**config.mk**
```make
export PLATFORM = ihp-sg13g2
export DESIGN_NAME = cache_mem_arbiter
export DESIGN_NICKNAME = d
export VERILOG_FILES = /design/src/rtl/cache_mem_arbiter.sv
export SDC_FILE = /design/constraint.sdc
export NUM_CORES = 1
export LEC_CHECK = 0
export ABC_AREA = 0
export BUFFER_PORTS_ARGS = -buffer_cell sg13g2_buf_4
export CAP_MARGIN = 20
export CORE_AREA = 22 22 109 112
export CTS_CLUSTER_DIAMETER = 60
export DETAILED_ROUTE_END_ITERATION = 8
export DIE_AREA = 0 0 131 134
export GPL_TIMING_DRIVEN = 0
export PLACE_DENSITY = 0.84
export SYNTH_ARGS = -nofsm -noshare
export SYNTH_HDL_FRONTEND = slang
export SYNTH_SLANG_ARGS = --single-unit
```
**constraint.sdc**
```tcl
create_clock -name CLK -period 2.7 [get_ports CLK]
set_input_delay 0.54 -clock CLK [delete_from_list [all_inputs] [get_ports CLK]]
set_output_delay 0.54 -clock CLK [all_outputs]
set_load 0.03 [all_outputs]
```
**src/rtl/cache_mem_arbiter.sv**
```systemverilog
// Single-port RAM arbiter for the icache/dcache pair: dcache has priority, a
// starvation streak counter forces an icache grant after STARVE_MAX dcache wins.
module cache_mem_arbiter #(
    parameter int ADDR_W     = 32,
    parameter int DATA_W     = 32,
    parameter int STARVE_MAX = 4
) (
    input  logic              CLK,
    input  logic              RST,
    input  logic              iREN,
    input  logic [ADDR_W-1:0] iaddr,
    output logic              iwait,
    output logic [DATA_W-1:0] iload,
    input  logic              dREN,
    input  logic              dWEN,
    input  logic [ADDR_W-1:0] daddr,
    input  logic [DATA_W-1:0] dstore,
    output logic              dwait,
    output logic [DATA_W-1:0] dload,
    output logic              ramREN,
    output logic              ramWEN,
    output logic [ADDR_W-1:0] ramaddr,
    output logic [DATA_W-1:0] ramstore,
    input  logic [DATA_W-1:0] ramload,
    input  logic [1:0]        ramstate,
    output logic [1:0]        owner,
    output logic              ram_err
);

    typedef enum logic [1:0] {
        IDLE = 2'd0,
        IGNT = 2'd1,
        DGNT = 2'd2
    } state_t;

    localparam logic [1:0] RAM_ACCESS = 2'd2;
    localparam logic [1:0] RAM_ERROR  = 2'd3;
    localparam logic [3:0] STREAK_LIM = 4'(STARVE_MAX);

    state_t      state_reg, state_next;
    logic [3:0]  streak_reg, streak_next;
    logic        ram_err_reg, ram_err_next;

    logic        dreq;
    logic        ram_access;
    logic        i_starved;

    assign dreq       = dREN | dWEN;
    assign ram_access = (ramstate == RAM_ACCESS);
    assign i_starved  = iREN && (streak_reg == STREAK_LIM);

    // Read data is a pure pass-through; each cache qualifies it with its wait.
    assign iload   = ramload;
    assign dload   = ramload;
    assign owner   = state_reg;
    assign ram_err = ram_err_reg;

    always_ff @(posedge CLK) begin
        if (RST) begin
            state_reg   <= IDLE;
            streak_reg  <= 4'd0;
            ram_err_reg <= 1'b0;
        end else begin
            state_reg   <= state_next;
            streak_reg  <= streak_next;
            ram_err_reg <= ram_err_next;
        end
    end

    always_comb begin
        state_next   = state_reg;
        streak_next  = streak_reg;
        ram_err_next = 1'b0;
        ramREN       = 1'b0;
        ramWEN       = 1'b0;
        ramaddr      = '0;
        ramstore     = '0;
        iwait        = 1'b1;
        dwait        = 1'b1;

        unique case (state_reg)
            IDLE: begin
                if (dreq && !i_starved) begin
                    state_next = DGNT;
                end else if (iREN) begin
                    state_next = IGNT;
                end
            end

            IGNT: begin
                ramREN       = iREN;
                ramaddr      = iaddr;
                ram_err_next = (ramstate == RAM_ERROR);
                if (!iREN) begin
                    // Withdrawn: strobe already low, nothing completes.
                    state_next = IDLE;
                end else if (ram_access) begin
                    iwait       = 1'b0;
                    state_next  = IDLE;
                    streak_next = 4'd0;
                end
            end

            DGNT: begin
                ramWEN       = dWEN;
                ramREN       = dREN & ~dWEN;
                ramaddr      = daddr;
                ramstore     = dstore;
                ram_err_next = (ramstate == RAM_ERROR);
                if (!dreq) begin
                    state_next = IDLE;
                end else if (ram_access) begin
                    dwait      = 1'b0;
                    state_next = IDLE;
                    // Only count dcache wins that actually kept icache waiting.
                    if (!iREN) begin
                        streak_next = 4'd0;
                    end else if (streak_reg != STREAK_LIM) begin
                        streak_next = streak_reg + 4'd1;
                    end
                end
            end

            default: begin
                state_next = IDLE;
            end
        endcase
    end

endmodule

```
==> impl_metrics.csv, run 1 <==
group,metric,value,unit
sta,timing_max_transition_violations_final,0,
grt,grt_start_max_net_pins,9,
finish,multi_input_comb_area,0.001134,mm²
grt,grt_usage,0.1167,
routing,dr_total_vias,2296,
worst_setup_path,critical_path_cell_sequence,"nor2b_1, buf_2, buf_1, buf_2, buf_1, a22oi_1, inv_1, buf_4",
routing,final_antenna_net_count,0,
finish,ff_latch_area,342.9,µm²
worst_setup_path,setup.worst_path.end_class,"primary output",
clock_tree,clock_latency,0.16,ns
sta,max-slew-margin-rel,0.9041,
floorplanning,fp-row-count,23,
logic_synthesis,ranking_of_synthesized_cells_by_area,"buf_1 21%, a22oi_1 16%, dfrbpq_1 15%",
clock_tree,cts.repair.resized,0,
logic_synthesis,synth_ff_type,"dfrbpq_1",
sta,drv_fanout,0,
worst_setup_path,worst_ep_arrival_time,1.39,ns
placement,dp.final_hpwl,14.73,mm
grt,global_route.overflow_total,0,
grt,number_of_global_route_vias_before_repair,2263,
placement,placed_cells_incl_taps,487,
worst_setup_path,worst_ep_required_time,2.16,ns
floorplanning,dieArea,0.01755,mm²
routing,detailedRoute.firstIterationViolations,111,
finish,finish.cell_count_without_fillers,491,
placement,gp_congestion,0.6924,
worst_setup_path,timing.critical_path.max_delay_family,"buffers and inverters",
sta,final-hold-violation-count,0,
min_path,hp-class,"register to register",
power,power_switching,0.0002291,W
logic_synthesis,ys_seq_area_frac,0.1528,
clock_tree,tritoncts_clock_tree,"built",
power,pwr-share-seq,0.231,
clock_tree,clock_sink_count,7,
floorplanning,floorplan.die.width,131,µm
floorplanning,io_pins,270,
sta,layout_min_cycle_time,1.930,ns
power,p_int,0.0003975,W
worst_setup_path,setup.worst_path.start_class,"register",
floorplanning,tapcell.inserted,0,
grt,antenna_found_initial,0,
sta,worst_clock_skew,0.001179,ns
routing,wl_per_cell,31.48,µm
finish,post_route_cells_drive_above_1_share,0.5153,
finish,diodes,0,
clock_tree,cts.root.buffer_cell,"buf_4",
logic_synthesis,gate_count_after_technology_mapping,234,
sta,tightestPinTransition,0.2404,ns
power,comb_power_share,0.663,
sta,totalNegativeSetupSlack,0,ns
finish,fillerInstances,360,
worst_setup_path,criticalPathCategory,"register to primary output",
logic_synthesis,synthesis.yosys.warnings,1,
clock_tree,htree_levels,1,
routing,routed-wl-metal4,409,µm
routing,metal3_wirelength,6.804,mm
floorplanning,fp.dieH,134,µm
finish,area_growth_synth_to_finish,160.5,%
sta,rsz0062_at_grt,"false",
logic_synthesis,netlist_top_cells_count,"66 x buf_1, 37 x inv_1, 33 x a22oi_1, 33 x and2_1, 9 x buf_2",
worst_setup_path,cp_slowest_stage_delay,0.26,ns
routing,route.detailed.drc,0,
power,p_leak,175.1,nW
grt,grt_pass1_wl,20.97,mm
clock_tree,tritoncts.num_buffers,3,
routing,viasPerCell,4.676,
power,peakVddDrop,0.7846,mV
sta,setup-violations-final,0,
routing,drt_pass1_iterations,4,
logic_synthesis,post_synth.cell_area_avg,9.599,µm²
power,clock_network_fraction_of_total_power,0.106,
routing,metal2Wirelength,8.234,mm
power,p_per_area,107.1,mW/mm²
worst_setup_path,critical-path-slowest-cell,"dfrbpq_1",
logic_synthesis,yosys.cell_count.top_type,"buf_1",
logic_synthesis,synthDominantAreaCellType,"buf_1",
clock_tree,hold_buffers,0,
placement,io_buffers,237,
floorplanning,core_area,0.007553,mm²
clock_tree,post-cts-setup-buffer-count,0,
routing,aggregate_routed_wire_length,15.46,mm
clock_tree,worst_path_clk_slew,0.03,ns
floorplanning,start_util,0.2974,
sta,max_freq,518.1,MHz
logic_synthesis,synth.ff_latch_count,7,
worst_setup_path,cp.buffers_inverters,6,
logic_synthesis,syn_area,0.002246,mm²
logic_synthesis,distinct_cells_synth,24,
finish,final_nets,627,
worst_setup_path,worst-path-max-fanout,8,
power,netSwitchingFraction,0.3656,
run_status,outcome,"complete, no violations",
finish,largest_reg_flops,4,
run,max_cap_viol_count,0,
logic_synthesis,yosys.area.top_type_share,0.2134,
sta,layout_worst_path_cycle_share,0.7149,
clock_tree,cts_buffer_depth,2,
cells in the final DEF (no fill, tap or decap), drive strengths merged, types with 5 or more instances in the layout:
| cell | n |
|---|---|
| nor2 | 6 |
| inv | 38 |
| dfrbpq | 7 |
| buf | 325 |
| a22oi | 33 |
| o21ai | 5 |
| tiehi | 7 |
| and2 | 33 |
| nand2b | 6 |
| nand3 | 5 |
| nor2b | 6 |
per-stage QoR:
stage | cell area (µm²) | hold WS (ns) | total power (W) | util | worst slack [ns]
final | 5851 | 0.3639 | 0.0006268 | 0.7747 | 0.7698
after global routing | 5851 | 0.3843 | 0.0006546 | 0.7747 | 0.6454
after CTS | 5851 | 0.3680 | 0.0006309 | 0.7747 | 0.7478
after detailed placement | 5802 | 0.3591 | 0.0005634 | 0.7682 | 0.9323
after global placement | 5730 | 0.3441 | 0.0005531 | 0.7586 | 1.072
after floorplan | 2290 | 0.3182 | 0.0003246 | - | 1.215
path summary, 6_finish.rpt:
check / from / cells past startpoint / to / slack, ns
worst max-delay path: owner[1]$_SDFFE_PP0P_ / 8 / ramaddr[20] / 0.77
worst min-delay path: owner[0]$_SDFFE_PP0P_ / 1 / owner[1]$_SDFFE_PP0P_ / 0.36
worst max register to register: owner[0]$_SDFFE_PP0P_ / 4 / streak_reg[2]$_SDFFE_PP0P_ / 1.67
worst min register to register: owner[0]$_SDFFE_PP0P_ / 1 / owner[1]$_SDFFE_PP0P_ / 0.36
power groups by stage:
stage	combinational, W	clock [W]	sequential [W]
2_1_floorplan	0.000177	0	0.000148
6_report	0.000415	0.0000662	0.000145
3_5_place_dp	0.000417	0	0.000146
3_3_place_gp	0.000407	0	0.000146
4_1_cts	0.000418	0.0000680	0.000145
5_1_grt	0.000436	0.0000731	0.000145
layout make-up:
cell class / count / share of cell area
clock inverter: 1 / 0.0009302
inverter: 37 / 0.03442
clock buffer: 3 / 0.007442
multi-input combinational: 114 / 0.1938
buffer: 75 / 0.09581
sequential: 7 / 0.05860
tie: 7 / 0.008682
timing repair buffer: 247 / 0.6003
layer usage:
metal / GRT usage / vias up / part of all wire
Metal4: 0.004617 / 2 / 0.026
Metal2: 0.2998 / 1024 / 0.53
Metal3: 0.1794 / 65 / 0.44
Metal5: 0 / - / 0.00052
Metal1: - / 1205 / -
logic make-up (layout without fill, tap and decap cells):
logic type | count (synthesis) | after routing | share of synthesized area
AO/OA/AOI/OAI | 44 | 44 | 0.2080
buffers and inverters | 112 | 363 | 0.3394
flip-flops | 7 | 7 | 0.1528
other | 1 | 7 | 0.003233
AND/OR/NAND/NOR | 70 | 70 | 0.2966
No activity file was read; power rests on OpenSTA's default activity.
==> inputs of run 2 (changes only) <==
--- a/config.mk
+++ b/config.mk
@@ -8,12 +8,12 @@
 export ABC_AREA = 0
 export BUFFER_PORTS_ARGS = -buffer_cell sg13g2_buf_4
 export CAP_MARGIN = 20
-export CORE_AREA = 22 22 109 112
+export CORE_AREA = 22 22 111 114
 export CTS_CLUSTER_DIAMETER = 60
 export DETAILED_ROUTE_END_ITERATION = 8
-export DIE_AREA = 0 0 131 134
+export DIE_AREA = 0 0 133 136
 export GPL_TIMING_DRIVEN = 0
-export PLACE_DENSITY = 0.84
+export PLACE_DENSITY = 0.81
 export SYNTH_ARGS = -nofsm -noshare
 export SYNTH_HDL_FRONTEND = slang
 export SYNTH_SLANG_ARGS = --single-unit
==> constraint.sdc (replaced) <==
create_clock -name CLK -period 2 [get_ports CLK]
set_input_delay 0.4 -clock CLK [delete_from_list [all_inputs] [get_ports CLK]]
set_output_delay 0.4 -clock CLK [all_outputs]
set_load 0.03 [all_outputs]
==> impl_metrics.csv, run 2 (synthesized netlist as in run 1, its figures left out) <==
group,metric,value,unit
routing,metal2Wirelength,7.719,mm
placement,place_area,0.005802,mm²
sta,drv_fanout,0,
worst_setup_path,worst_ep_arrival_time,1.40,ns
worst_setup_path,regToRegEndpoint,"streak_reg[2]$_SDFFE_PP0P_",
routing,routed-wl-metal4,282,µm
clock_tree,tritoncts_clock_tree,"built",
worst_setup_path,criticalPathCategory,"register to primary output",
finish,diodes,0,
placement,gp_congestion,0.6685,
run,max_cap_viol_count,0,
worst_setup_path,r2r.worst_path.cells,4,
finish,largest_reg_flops,4,
routing,dr_total_vias,2250,
sta,setup-violations-final,0,
finish,finish.cell_count_without_fillers,491,
clock_tree,cts.repair.resized,0,
worst_setup_path,endpoint,"ramaddr[24]",
sta,worst_clock_skew,0.001443,ns
grt,number_of_global_route_vias_before_repair,2329,
routing,route.detailed.drc,0,
sta,totalNegativeSetupSlack,0,ns
sta,max-slew-margin-rel,0.9047,
worst_setup_path,worst_ep_required_time,1.60,ns
finish,post_route_cells_drive_above_1_share,0.5153,
finish,final_common_cell,"buf_4",
finish,postLayoutCellArea,0.005851,mm²
power,p_leak,206.0,nW
routing,final_antenna_net_count,0,
routing,metal3_wirelength,6.802,mm
clock_tree,cts.root.buffer_cell,"buf_4",
sta,final-hold-violation-count,0,
sta,layout_min_cycle_time,1.798,ns
routing,drt_pass1_iterations,4,
clock_tree,tritoncts.num_buffers,3,
placement,dp.final_hpwl,14.06,mm
clock_tree,clock_sink_count,7,
floorplanning,fp-row-count,24,
floorplanning,fp.dieH,136,µm
clock_tree,clock_latency,0.16,ns
floorplanning,io_pins,270,
sta,rsz0062_at_grt,"false",
grt,grt_pass1_wl,20.34,mm
routing,viasPerCell,4.582,
routing,aggregate_routed_wire_length,14.80,mm
floorplanning,dieArea,0.01809,mm²
routing,wl_per_cell,30.15,µm
grt,grt_usage,0.1092,
sta,layout_worst_path_cycle_share,0.8989,
worst_setup_path,setup.worst_path.start_class,"register",
clock_tree,cts_buffer_depth,2,
clock_tree,htree_levels,1,
clock_tree,worst_path_clk_slew,0.04,ns
grt,antenna_found_initial,0,
finish,area_growth_synth_to_finish,160.5,%
power,peakVddDrop,1.843,mV
sta,max_freq,556.3,MHz
sta,timing_max_transition_violations_final,0,
worst_setup_path,worst-path-max-fanout,8,
clock_tree,hold_buffers,0,
floorplanning,core_area,0.008056,mm²
min_path,hp-class,"register to register",
worst_setup_path,critical_path.reg2reg.startpoint,"owner[0]$_SDFFE_PP0P_",
finish,top_library_cells_by_usage_in_the_layout_fill_and_taps_aside,"240 x buf_4, 76 x buf_1, 38 x inv_1, 33 x a22oi_1, 33 x and2_1",
sta,tightestPinTransition,0.2389,ns
finish,final_nets,627,
grt,global_route.overflow_total,0,
floorplanning,floorplan.die.width,133,µm
floorplanning,start_util,0.2788,
sta,whs,0.3556,ns
power,p_per_area,144.6,mW/mm²
worst_setup_path,rrSetupSlack,0.94,ns
worst_setup_path,crit_start,"owner[1]$_SDFFE_PP0P_",
run_status,outcome,"complete, no violations",
routing,detailedRoute.firstIterationViolations,87,
placement,io_buffers,237,
routing,topRoutingLayerUsed,"Metal4",
grt,grt_start_max_net_pins,9,
floorplanning,tapcell.inserted,0,
clock_tree,post-cts-setup-buffer-count,0,
placement,placed_cells_incl_taps,487,
worst_setup_path,setup.worst_path.end_class,"primary output",
-- run 2: cell counts in the layout (fill, tap and decap cells not counted) --
Identical to the previous run, type by type.
-- run 2: cell type report --
type / instances / area, µm²
Sequential cell: 7 / 342.9
Tie cell: 7 / 50.80
Clock buffer: 3 / 43.55
Buffer: 75 / 560.7
Inverter: 37 / 201.4
Fill cell: 404 / 2205
Timing Repair Buffer: 247 / 3513
Clock inverter: 1 / 5.443
Multi-Input combinational cell: 114 / 1134
-- run 2: per-layer routing --
layer | vias up | track usage
Metal1 | 1201 | -
Metal2 | 1014 | 0.2760
Metal3 | 35 | 0.1736
Metal4 | 0 | 0.001870
Metal5 | - | 0
-- run 2: through the flow --
| step | power [W] | setup WS [ns] | util |
|---|---|---|---|
| after floorplan | 0.0004382 | 0.7028 | - |
| after global placement | 0.0007460 | 0.6378 | 0.7113 |
| after detailed placement | 0.0007584 | 0.3586 | 0.7203 |
| after CTS | 0.0008535 | 0.1751 | 0.7264 |
| after global routing | 0.0008846 | 0.04181 | 0.7264 |
| final | 0.0008462 | 0.2023 | 0.7264 |
-- run 2: worst min path at each step --
| stage | startpoint | to | slack (ns) | depth (start not counted) |
|---|---|---|---|---|
| finish | streak_reg[3]$_SDFFE_PP0P_ | streak_reg[3]$_SDFFE_PP0P_ | 0.36 | 2 |
| global route | streak_reg[3]$_SDFFE_PP0P_ | streak_reg[3]$_SDFFE_PP0P_ | 0.39 | 2 |
| CTS | streak_reg[3]$_SDFFE_PP0P_ | streak_reg[3]$_SDFFE_PP0P_ | 0.36 | 2 |
| detailed placement | streak_reg[3]$_SDFFE_PP0P_ | streak_reg[3]$_SDFFE_PP0P_ | 0.34 | 2 |
| global placement | streak_reg[3]$_SDFFE_PP0P_ | streak_reg[3]$_SDFFE_PP0P_ | 0.34 | 2 |
| floorplan | streak_reg[3]$_SDFFE_PP0P_ | streak_reg[3]$_SDFFE_PP0P_ | 0.32 | 2 |
-- run 2: critical path: stages (launching register included) --
cell,delay [ns]
dfrbpq_1,0.27
nor2b_1,0.16
buf_2,0.11
buf_1,0.15
buf_2,0.13
buf_1,0.16
a22oi_1,0.10
inv_1,0.04
buf_4,0.11
-- run 2: where the power goes --
group	switching, W	internal, W	total [W]
sequential	0.00000331	0.000193	0.000196
combinational	0.000270	0.000288	0.000558
clock	0.0000362	0.0000563	0.0000926
total	0.000309	0.000537	0.000846
